$ cat src/rtl/credit_tx_queue.sv
// Credit-gated transmit queue: buffers producer words in a FIFO and forwards
// them onto the link only while credits remain; yumi pulses return credits.
module credit_tx_queue #(
  parameter int unsigned DATA_WIDTH   = 64,
  parameter int unsigned DEPTH        = 4,
  parameter int unsigned CREDIT_WIDTH = 3,
  parameter int unsigned INIT_CREDITS = 1
) (
  input  logic                      clk,
  input  logic                      rst,
  input  logic                      in_valid,
  input  logic [DATA_WIDTH-1:0]     in_data,
  output logic                      in_ready,
  output logic                      link_valid,
  output logic [DATA_WIDTH-1:0]     link_data,
  input  logic                      link_yumi,
  output logic [CREDIT_WIDTH-1:0]   credits,
  output logic [$clog2(DEPTH):0]    fifo_count,
  output logic                      credit_err
);

  localparam int unsigned PTR_W    = $clog2(DEPTH);
  localparam int unsigned CNT_W    = PTR_W + 1;
  localparam int unsigned MAX_CRED = (1 << CREDIT_WIDTH) - 1;

  logic [DATA_WIDTH-1:0]   mem_q [DEPTH];
  logic [PTR_W-1:0]        wr_ptr_q, wr_ptr_d;
  logic [PTR_W-1:0]        rd_ptr_q, rd_ptr_d;
  logic [CNT_W-1:0]        cnt_q, cnt_d;
  logic [CREDIT_WIDTH-1:0] cred_q, cred_d;
  logic                    err_q, err_d;
  logic                    push, pop;

  // Ready/valid are derived from registered state only, so there is no in->link path.
  assign in_ready   = !rst && (cnt_q != CNT_W'(DEPTH));
  assign link_valid = !rst && (cnt_q != '0) && (cred_q != '0);
  assign link_data  = link_valid ? mem_q[rd_ptr_q] : '0;
  assign credits    = cred_q;
  assign fifo_count = cnt_q;
  assign credit_err = err_q;

  assign push = in_valid && in_ready;
  assign pop  = link_valid;

  always_comb begin
    wr_ptr_d = wr_ptr_q;
    rd_ptr_d = rd_ptr_q;
    cnt_d    = cnt_q;
    cred_d   = cred_q;
    err_d    = err_q;

    if (push) wr_ptr_d = wr_ptr_q + PTR_W'(1);
    if (pop)  rd_ptr_d = rd_ptr_q + PTR_W'(1);

    if (push && !pop)      cnt_d = cnt_q + CNT_W'(1);
    else if (!push && pop) cnt_d = cnt_q - CNT_W'(1);

    // A yumi arriving at max credits saturates and latches the error flag.
    if (pop && !link_yumi) begin
      cred_d = cred_q - CREDIT_WIDTH'(1);
    end else if (!pop && link_yumi) begin
      if (cred_q == CREDIT_WIDTH'(MAX_CRED)) err_d = 1'b1;
      else                                   cred_d = cred_q + CREDIT_WIDTH'(1);
    end
  end

  always_ff @(posedge clk or posedge rst) begin
    if (rst) begin
      wr_ptr_q <= '0;
      rd_ptr_q <= '0;
      cnt_q    <= '0;
      cred_q   <= CREDIT_WIDTH'(INIT_CREDITS);
      err_q    <= 1'b0;
    end else begin
      wr_ptr_q <= wr_ptr_d;
      rd_ptr_q <= rd_ptr_d;
      cnt_q    <= cnt_d;
      cred_q   <= cred_d;
      err_q    <= err_d;
    end
  end

  // Payload storage needs no reset; occupancy is tracked by cnt_q.
  always_ff @(posedge clk) begin
    if (push) mem_q[wr_ptr_q] <= in_data;
  end

endmodule
$ cat config.mk
export PLATFORM = asap7
export DESIGN_NAME = credit_tx_queue
export DESIGN_NICKNAME = d
export VERILOG_FILES = /design/src/rtl/credit_tx_queue.sv
export SDC_FILE = /design/constraint.sdc
export NUM_CORES = 1
export LEC_CHECK = 0
export BUFFER_PORTS_ARGS = -buffer_cell BUFx2_ASAP7_75t_R
export CAP_MARGIN = 10
export CORE_UTILIZATION = 35
export CORNER = BC
export DETAILED_ROUTE_END_ITERATION = 16
export PLACE_DENSITY = 0.62
export SETUP_SLACK_MARGIN = 50.0
export SYNTH_ARGS = -nofsm -noshare
export SYNTH_HDL_FRONTEND = slang
export SYNTH_SLANG_ARGS = --single-unit
$ cat constraint.sdc
# times in ps, capacitances in fF
create_clock -name clk -period 240 [get_ports clk]
set_input_delay 24 -clock clk [delete_from_list [all_inputs] [get_ports clk]]
set_output_delay 24 -clock clk [all_outputs]
set_load 1 [all_outputs]
==> flow_metrics.env, run 1 <==
export IMPL_outcome="finished, violations left"
export IMPL_failed_checks="negative setup slack"
export IMPL_pin_count=141
export IMPL_setup_viol=83
export IMPL_dp_hpwl_mm=2.64
export IMPL_final_max_slew_violation_count=0
export IMPL_total_power_mw=11.0
export IMPL_wirelength_mm=4.90
export IMPL_startpoint_type="flip-flop"
export IMPL_dp_cells=1676
export IMPL_die_h_um=25.3
export IMPL_tightest_slew_ps=233
export IMPL_cp_end_kind="output pin"
export IMPL_p_seq_share_pct=36.4
export IMPL_insertedDiodeCount=0
export IMPL_drcViolationCount=0
export IMPL_vias=14600
export IMPL_ys_ff_latch=267
export IMPL_clk_pin_slew_ps=15
export IMPL_drive_above_1_share_pct=51.3
export IMPL_nets=1934
export IMPL_grt_first_pass_wirelength_mm=6.99
export IMPL_post_drt_wl_per_cell_um=2.39
export IMPL_drt_iter0_markers=297
export IMPL_clockBufferDepth=3
export IMPL_slowest_delay_ps=46
export IMPL_rsz0062_at_grt="true"
export IMPL_grt_max_degree=65
export IMPL_powerDensity_mw_per_mm2=44100
export IMPL_cp_arrival_ps=242
export IMPL_io_buffer_count=140
export IMPL_path_delay_family="compound AO/OA/AOI/OAI gates"
export IMPL_track_usage_pct=8.44
export IMPL_drt_pass1_iter_count=4
export IMPL_min_period_ps=266
export IMPL_synth_area_um2=191
export IMPL_area_growth_pct=30.9
export IMPL_start_util_pct=35.3
export IMPL_max_freq_mhz=3760
export IMPL_drv_cap=0
export IMPL_critical_path_max_fanout=46
export IMPL_intPower_mw=7.22
export IMPL_ys_types=31
export IMPL_final_area_um2=249
export IMPL_path_buf_inv=3
export IMPL_yosysSeqAreaShare_pct=41.4
export IMPL_die_w_um=25.3
export IMPL_place_congestion=0.518
export IMPL_post_route_period_util_pct=111
export IMPL_dieArea_um2=642
export IMPL_mostFrequentLayoutCells="BUFx2, DFFHQNx1, AOI21x1"
export IMPL_syn_inst=1422
export IMPL_crit_chain="BUFx3 -> BUFx12f -> OA211x2 -> OA21x2 -> BUFx3"
export IMPL_clock_latency_ps=65
export IMPL_required_ps=216
export IMPL_h_tree_depth=1
export IMPL_p_clk_share_pct=12.1
export IMPL_pwr_share_comb_pct=51.5
export IMPL_hp_class="input pin to flip-flop"
export IMPL_place_area_um2=199
export IMPL_vias_per_cell=7.13
export IMPL_hold_viol_final=0
export IMPL_ys_warn_count=1
export IMPL_coreArea_um2=540
export IMPL_final_cells=2045
export IMPL_slew_limit_headroom_pct=27.3
export IMPL_power_leakage_nw=156
export IMPL_vdd_drop_max_mv=13.0
export IMPL_clock_sinks=267
export IMPL_grt_pass1_vias=13300
export IMPL_cp_slowest_cell="DFFASRHQNx1"
export IMPL_final_common_cell="BUFx2"
export IMPL_cts_buffers=16
export IMPL_std_cell_rows=86
export IMPL_final_util_pct=46.1
export IMPL_clock_skew_final_ps=5.25
export IMPL_cp_common_cell="BUFx3"
export IMPL_grt_overflow_total=0
export IMPL_p_switching_mw=3.77
export IMPL_path_class="flip-flop to output pin"
export IMPL_syn_avg_cell_area_um2=0.134
export IMPL_ctsRootBufferMaster="BUFx8"
export IMPL_post_place_ws_ps=21.2
export IMPL_drtAntennaViolNets=0
export IMPL_fin_ws_ps=-25.6
export IMPL_sw_frac_of_total_pct=34.3
export IMPL_cts_tree="done"
==> final timing paths <==
check                                              from                 endpoint  slack [ps]  cells past startpoint
max in group asynchronous                           rst   credits[0]$_DFFE_PP1P_         202                      5
min in group asynchronous                           rst  rd_ptr_q[1]$_DFFE_PP0P_           7                      5
worst max-delay path            rd_ptr_q[1]$_DFFE_PP0P_             link_data[2]         -26                      5
worst min-delay path                         in_data[2]    mem_q[0][2]$_DFFE_PP_           2                      4
worst max register to register  wr_ptr_q[0]$_DFFE_PP0P_   mem_q[1][20]$_DFFE_PP_         -13                      6
worst min register to register   credit_err$_DFFE_PP0P_   credit_err$_DFFE_PP0P_          39                      1
==> state kept, by name, indices dropped and copies added, names as in the netlist <==
| register | count |
|---|---|
| wr_ptr_q | 2 |
| credit_err | 1 |
| credits | 3 |
| fifo_count | 3 |
| rd_ptr_q | 2 |
| mem_q | 256 |
==> routing by layer <==
layer | wire, um | GRT usage [%] | up-vias
M1 | - | - | 5692
M2 | 2000 | 20.3 | 8075
M3 | 2410 | 17.4 | 692
M4 | 372 | 1.55 | 115
M5 | 114 | 1.58 | 0
M6 | 0 | 0 | 0
M7 | 0 | 0 | -
==> worst min-delay path, cell delays in order <==
cell and delay (ps):
BUFx2 11, BUFx2 13, BUFx2 15, AO21x1 15
==> layout make-up <==
class / count / area (um2)
Timing Repair Buffer: 541 / 58.8
Tap cell: 172 / 5.02
Clock buffer: 21 / 5.95
Multi-Input combinational cell: 890 / 93.5
Clock inverter: 4 / 0.569
Inverter: 139 / 6.21
Tie cell: 11 / 0.481
Sequential cell: 267 / 78.8
Fill cell: 2518 / 291
==> power by group through the flow <==
stage / combinational, mW / clock [mW] / sequential (mW)
floorplan: 4.06 / 0 / 4.00
global placement: 4.64 / 0 / 4.05
detailed placement: 4.67 / 0 / 4.06
CTS: 5.23 / 1.35 / 3.99
global route: 5.92 / 1.39 / 4.05
finish: 5.66 / 1.33 / 4.00
==> synth_stat cells, drive strengths merged <==
cell | count | area, um2
NAND2 | 133 | 11.6
NAND3 | 2 | 0.321
AOI21 | 193 | 22.5
NOR2 | 67 | 5.86
OAI21 | 3 | 0.350
AO21 | 260 | 25.1
INV | 139 | 6.12
BUF | 130 | 14.2
AND4 | 2 | 0.204
OR3 | 5 | 0.437
XNOR2 | 6 | 0.991
DFFHQN | 256 | 74.6
OA21 | 66 | 6.74
TIEHI | 1 | 0.0437
OA211 | 133 | 15.5
AO31 | 1 | 0.233
AND2 | 5 | 0.612
OR2 | 1 | 0.0875
NOR3 | 1 | 0.160
OR4 | 4 | 0.408
DFFASRHQN | 11 | 4.17
AND3 | 3 | 0.277
==> per-stage QoR <==
stage / TNS (ps) / hold slack, ps
after floorplan: 0 / 27.6
after global placement: 0 / 36.8
after detailed placement: 0 / 36.5
after CTS: -863 / 0.0942
after global routing: -1740 / 1.04
final: -1334 / 2.11
==> cell families after synthesis <==
kind of cell           synth area share, %
other                               0.0230
AND/OR/NAND/NOR                       10.5
AO/OA/AOI/OAI                         36.9
flip-flops                            41.4
XOR/XNOR                             0.520
buffers and inverters                 10.7
==> timing repair <==
action	4_1_cts	5_1_grt
endpoints found under the setup margin	277	302
setup buffers	35	51
gates resized for setup	183	150
hold buffers	201	1
hold endpoints to repair	270	2
cloned	21	35
pin swaps	60	88
Note: power is estimated with default switching activity, not from simulation.
==> inputs of run 2 (changes only) <==
--- a/config.mk
+++ b/config.mk
@@ -11,6 +11,7 @@
 export CORNER = BC
 export DETAILED_ROUTE_END_ITERATION = 16
 export PLACE_DENSITY = 0.62
+export REMOVE_ABC_BUFFERS = 1
 export SETUP_SLACK_MARGIN = 50.0
 export SYNTH_ARGS = -nofsm -noshare
 export SYNTH_HDL_FRONTEND = slang
==> run 2 against run 1 <==
Effect of this change:
- the run still ends with negative setup slack unresolved
- wire length is 2.6% higher
- global-route usage is 0.092 points higher
- setup slack better by 4.0 ps
- clock-buffer cell count is 3 higher
- critical path type unchanged
- flip-flop and latch count stayed put
- largest cell class unchanged
- final cell count is 1.1% lower
- register-to-register slack better by 20 ps
- first-iteration DRC count is 11% lower
==> flow_metrics.env, run 2 (synthesis results as in run 1) <==
export IMPL_dp_hpwl_mm=2.73
export IMPL_wirelength_mm=5.02
export IMPL_start_util_pct=35.3
export IMPL_die_w_um=25.3
export IMPL_tightest_slew_ps=221
export IMPL_fin_ws_ps=-21.6
export IMPL_min_period_ps=262
export IMPL_pin_count=141
export IMPL_clk_pin_slew_ps=22
export IMPL_failed_checks="negative setup slack"
export IMPL_regMostFlops="mem_q"
export IMPL_final_area_um2=246
export IMPL_drv_cap=0
export IMPL_place_area_um2=199
export IMPL_tns_ps=-1172
export IMPL_grt_pass1_vias=13100
export IMPL_whs_ps=5.77
export IMPL_clock_latency_ps=66
export IMPL_hp_class="input pin to asynchronous set/reset pin"
export IMPL_insertedDiodeCount=0
export IMPL_final_util_pct=45.6
export IMPL_multi_input_area_um2=92.7
export IMPL_setup_viol=65
export IMPL_area_growth_pct=29.3
export IMPL_ctsRootBufferMaster="BUFx8"
export IMPL_slew_limit_headroom_pct=31.0
export IMPL_largest_reg_flops=256
export IMPL_final_max_slew_violation_count=0
export IMPL_std_cell_rows=86
export IMPL_cp_arrival_ps=238
export IMPL_outcome="finished, violations left"
export IMPL_cp_end_kind="output pin"
export IMPL_max_freq_mhz=3820
export IMPL_clockBufferDepth=3
export IMPL_grt_overflow_total=0
export IMPL_grt_max_degree=65
export IMPL_cts_tree="done"
export IMPL_place_congestion=0.552
export IMPL_dieArea_um2=642
export IMPL_critical_path_max_fanout=22
export IMPL_coreArea_um2=540
export IMPL_vias_per_cell=7.24
export IMPL_rsz0062_at_grt="true"
export IMPL_final_cells=2023
export IMPL_drt_iter0_markers=265
export IMPL_hold_viol_final=0
export IMPL_register_area_um2=78.8
export IMPL_mostFrequentLayoutCells="BUFx2, DFFHQNx1, AOI21x1"
export IMPL_h_tree_depth=1
export IMPL_clock_skew_final_ps=6.01
export IMPL_path_class="flip-flop to output pin"
export IMPL_track_usage_pct=8.54
export IMPL_io_buffer_count=140
export IMPL_vias=14600
export IMPL_powerDensity_mw_per_mm2=44500
export IMPL_die_h_um=25.3
export IMPL_nets=1909
export IMPL_power_leakage_nw=154
export IMPL_post_route_period_util_pct=109
export IMPL_vdd_drop_max_mv=13.8
export IMPL_clock_sinks=267
export IMPL_final_common_cell="BUFx2"
export IMPL_drtAntennaViolNets=0
export IMPL_cts_buffers=16
export IMPL_drt_pass1_iter_count=5
export IMPL_drcViolationCount=0
export IMPL_grt_first_pass_wirelength_mm=7.07
export IMPL_startpoint_type="flip-flop"
export IMPL_fillCellCount=2566
export IMPL_drive_above_1_share_pct=50.5
export IMPL_dp_cells=1667
export IMPL_post_drt_wl_per_cell_um=2.48
export IMPL_required_ps=216
[run 2: cell count changes in the layout (fill, tap and decap cells not counted), moves of 6 or more]
cell	change
BUFx4f	-7
NAND2x1	+10
NAND2x2	-10
BUFx16f	+6
BUFx12f	-9
BUFx6f	-13
[run 2: final timing paths]
| path | from | endpoint | slack, ps | cells after the start |
|---|---|---|---|---|
| setup / recovery | rd_ptr_q[0]$_DFFE_PP0P_ | link_data[5] | -22 | 7 |
| hold / removal | rst | credits[1]$_DFFE_PP0P_ | 6 | 5 |
| setup reg to reg | wr_ptr_q[0]$_DFFE_PP0P_ | mem_q[1][49]$_DFFE_PP_ | 7 | 5 |
| hold reg to reg | credit_err$_DFFE_PP0P_ | credit_err$_DFFE_PP0P_ | 40 | 1 |
| max in group asynchronous | rst | credits[0]$_DFFE_PP1P_ | 198 | 5 |
| min in group clk | in_data[2] | mem_q[3][2]$_DFFE_PP_ | 8 | 5 |
[run 2: worst max-delay path, cell delays in order, from the launching register on]
cell	delay, ps
DFFASRHQNx1	44
BUFx6f	18
BUFx3	21
BUFx12f	19
NAND2x1	7
OA211x2	26
OA21x2	19
BUFx3	14
[run 2: power breakdown]
| group | total, mW | internal (mW) | switching [mW] |
|---|---|---|---|
| Sequential | 3.99 | 3.28 | 0.713 |
| Combinational | 5.60 | 3.16 | 2.44 |
| Clock | 1.37 | 0.737 | 0.632 |
| Total | 11.0 | 7.17 | 3.78 |
[run 2: timing repair]
item	in CTS	in global routing
gates resized for setup	159	137
gates cloned	19	35
pin swaps	43	81
endpoints found under the hold margin	270	4
hold buffers	207	1
setup buffers	31	35
setup endpoints to repair	272	318
[run 2: per-stage QoR]
step | total power, mW | setup slack (ps)
5_1_grt | 11.3 | -30.8
4_1_cts | 10.6 | -17.6
2_1_floorplan | 7.57 | -491
3_3_place_gp | 8.70 | 29.5
3_5_place_dp | 8.74 | 24.6
6_report | 11.0 | -21.6
[run 2: cell type report]
| cell class | count | area share [%] |
|---|---|---|
| Clock buffer | 24 | 2.54 |
| Clock inverter | 4 | 0.154 |
| Inverter | 139 | 2.56 |
| Multi-Input combinational cell | 888 | 37.6 |
| Sequential cell | 267 | 32.0 |
| Tap cell | 172 | 2.04 |
| Tie cell | 11 | 0.195 |
| Timing Repair Buffer | 518 | 22.9 |
[run 2: per-layer routing]
metal | part of all wire [%] | global-route usage [%] | wire [um] | vias to the layer above
M1 | - | - | - | 5643
M2 | 41 | 20.8 | 2080 | 8144
M3 | 48 | 17.5 | 2430 | 761
M4 | 8.2 | 1.72 | 410 | 99
M5 | 2.1 | 1.17 | 103 | 0
M6 | 0 | 0 | 0 | 0
M7 | 0 | 0 | 0 | -
==> inputs of run 3 (changes only) <==
--- a/config.mk
+++ b/config.mk
@@ -12,7 +12,7 @@
 export DETAILED_ROUTE_END_ITERATION = 16
 export PLACE_DENSITY = 0.62
 export REMOVE_ABC_BUFFERS = 1
-export SETUP_SLACK_MARGIN = 50.0
+export SETUP_SLACK_MARGIN = 30.0
 export SYNTH_ARGS = -nofsm -noshare
 export SYNTH_HDL_FRONTEND = slang
 export SYNTH_SLANG_ARGS = --single-unit
==> run 3 against run 2 <==
Effect of this change:
- the run still ends with negative setup slack unresolved
- clock power about the same
- via count down 3.5%
- power down 2.1%
- hold slack worse by 2.8 ps
- critical path depth down 1
- cell area down 5.8%
- final cell count down 2.3%
- sequential power about the same
- critical path type unchanged
- largest cell class unchanged
- largest power group unchanged
==> flow_metrics.env, run 3 (synthesis results as in run 1) <==
export IMPL_track_usage_pct=8.20
export IMPL_largest_reg_flops=256
export IMPL_wirelength_mm=4.54
export IMPL_crit_chain="BUFx6f -> BUFx6f -> NAND2x1 -> OA211x2 -> OA21x2 -> BUFx2"
export IMPL_required_ps=216
export IMPL_final_common_cell="BUFx2"
export IMPL_final_cells=1976
export IMPL_p_seq_share_pct=37.2
export IMPL_vdd_drop_max_mv=16.0
export IMPL_dieArea_um2=642
export IMPL_cp_arrival_ps=239
export IMPL_start_util_pct=35.3
export IMPL_cp_common_cell="BUFx6f"
export IMPL_clock_sinks=267
export IMPL_hp_class="input pin to flip-flop"
export IMPL_dp_hpwl_mm=2.73
export IMPL_area_growth_pct=21.8
export IMPL_mostFrequentLayoutCells="BUFx2, DFFHQNx1, AOI21x1"
export IMPL_post_route_period_util_pct=110
export IMPL_final_max_slew_violation_count=0
export IMPL_cts_tree="done"
export IMPL_place_congestion=0.552
export IMPL_reg2reg_slack_ps=29
export IMPL_worstReg2RegEnd="mem_q[1][13]$_DFFE_PP_"
export IMPL_whs_ps=2.93
export IMPL_nets=1862
export IMPL_max_freq_mhz=3800
export IMPL_fin_ws_ps=-23.3
export IMPL_setup_viol=65
export IMPL_grt_overflow_total=0
export IMPL_hold_depth=4
export IMPL_rsz0062_at_grt="true"
export IMPL_drtAntennaViolNets=0
export IMPL_drv_cap=0
export IMPL_failed_checks="negative setup slack"
export IMPL_powerDensity_mw_per_mm2=46200
export IMPL_clk_pin_slew_ps=19
export IMPL_grt_first_pass_wirelength_mm=6.86
export IMPL_r2r_start="fifo_count[1]$_DFFE_PP0P_"
export IMPL_cts_buffers=16
export IMPL_startpoint_type="flip-flop"
export IMPL_tightest_slew_ps=130
export IMPL_pin_count=141
export IMPL_slowest_delay_ps=53
export IMPL_cp_end_kind="output pin"
export IMPL_drt_pass1_iter_count=4
export IMPL_drt_iter0_markers=256
export IMPL_post_drt_wl_per_cell_um=2.30
export IMPL_grt_pass1_vias=13100
export IMPL_clock_skew_final_ps=5.65
export IMPL_path_class="flip-flop to output pin"
export IMPL_drive_above_1_share_pct=49.0
export IMPL_regMostFlops="mem_q"
export IMPL_min_period_ps=263
export IMPL_vias=14100
export IMPL_ctsRootBufferMaster="BUFx8"
export IMPL_r2r_cells=8
export IMPL_drcViolationCount=0
export IMPL_dp_cells=1667
export IMPL_std_cell_rows=86
export IMPL_hold_viol_final=0
export IMPL_clock_latency_ps=65
export IMPL_critical_path_max_fanout=14
export IMPL_cp_slowest_cell="DFFASRHQNx1"
export IMPL_outcome="finished, violations left"
export IMPL_die_w_um=25.3
export IMPL_slew_limit_headroom_pct=59.4
export IMPL_tns_ps=-1240
export IMPL_insertedDiodeCount=0
export IMPL_clockBufferDepth=3
export IMPL_holdPathEnd="mem_q[3][11]$_DFFE_PP_"
export IMPL_vias_per_cell=7.15
export IMPL_h_tree_depth=1
export IMPL_sw_frac_of_total_pct=34.6
export IMPL_coreArea_um2=540
export IMPL_p_clk_share_pct=12.7
export IMPL_final_util_pct=43.0
export IMPL_power_leakage_nw=137
export IMPL_p_switching_mw=3.71
export IMPL_grt_max_degree=65
export IMPL_pwr_share_comb_pct=50.0
export IMPL_io_buffer_count=140
export IMPL_die_h_um=25.3
export IMPL_intPower_mw=7.02
export IMPL_hold_path_startpoint="in_data[11]"
==> run 3: power groups by stage <==
| stage | Sequential [mW] | Clock [mW] | Combinational (mW) |
|---|---|---|---|
| floorplan | 4.12 | 0 | 3.46 |
| global placement | 4.05 | 0 | 4.65 |
| detailed placement | 4.06 | 0 | 4.68 |
| CTS | 4.00 | 1.38 | 5.20 |
| global route | 4.05 | 1.42 | 5.62 |
| finish | 3.99 | 1.36 | 5.37 |
==> run 3: worst max-delay path by stage <==
stage / start / to / slack (ps) / depth (start not counted)
final: rd_ptr_q[0]$_DFFE_PP0P_ / link_data[43] / -23 / 6
after floorplan: rd_ptr_q[0]$_DFFE_PP0P_ / link_data[0] / -491 / 2
after CTS: rd_ptr_q[0]$_DFFE_PP0P_ / link_data[10] / -18 / 6
after global placement: fifo_count[1]$_DFFE_PP0P_ / mem_q[1][21]$_DFFE_PP_ / 29 / 5
after detailed placement: fifo_count[1]$_DFFE_PP0P_ / mem_q[1][29]$_DFFE_PP_ / 25 / 5
after global routing: rd_ptr_q[0]$_DFFE_PP0P_ / link_data[43] / -26 / 6
==> run 3: cell type report <==
class	count	area (um2)
Tie cell	11	0.481
Tap cell	172	5.02
Fill cell	2631	308
Multi-Input combinational cell	885	92.2
Clock buffer	24	6.25
Clock inverter	4	0.379
Timing Repair Buffer	474	42.8
Inverter	139	6.15
Sequential cell	267	78.8
==> run 3: what timing repair did <==
action / CTS / global route
setup endpoints to repair: 81 / 209
pin swaps: 8 / 24
cloned: 4 / 8
setup buffers: 10 / 21
endpoints found under the hold margin: 270 / 3
hold buffers: 235 / 3
resized for setup: 73 / 62
==> run 3: metrics by stage <==
step	worst slack, ps	power (mW)	cell area [um2]
after floorplan	-491	7.57	177
after global placement	29.5	8.70	199
after detailed placement	24.6	8.74	199
after CTS	-17.6	10.6	226
after global routing	-26.5	11.1	232
final	-23.3	10.7	232
==> run 3: per-layer routing <==
metal | share of wire, % | up-vias | GRT usage, % | wire length [um]
M4 | 7.9 | 94 | 1.78 | 360
M2 | 42 | 7830 | 20.1 | 1920
M1 | - | 5548 | - | -
M6 | 0 | 0 | 0 | 0
M7 | 0 | - | 0 | 0
M5 | 2.0 | 0 | 1.16 | 91
M3 | 48 | 663 | 16.7 | 2170
==> run 3: worst max-delay path, delay by kind of cell (launching register included) <==
family	cells	cell delay [ps]
AO/OA/AOI/OAI	2	44
buffers and inverters	3	59
flip-flops	1	53
AND/OR/NAND/NOR	1	7
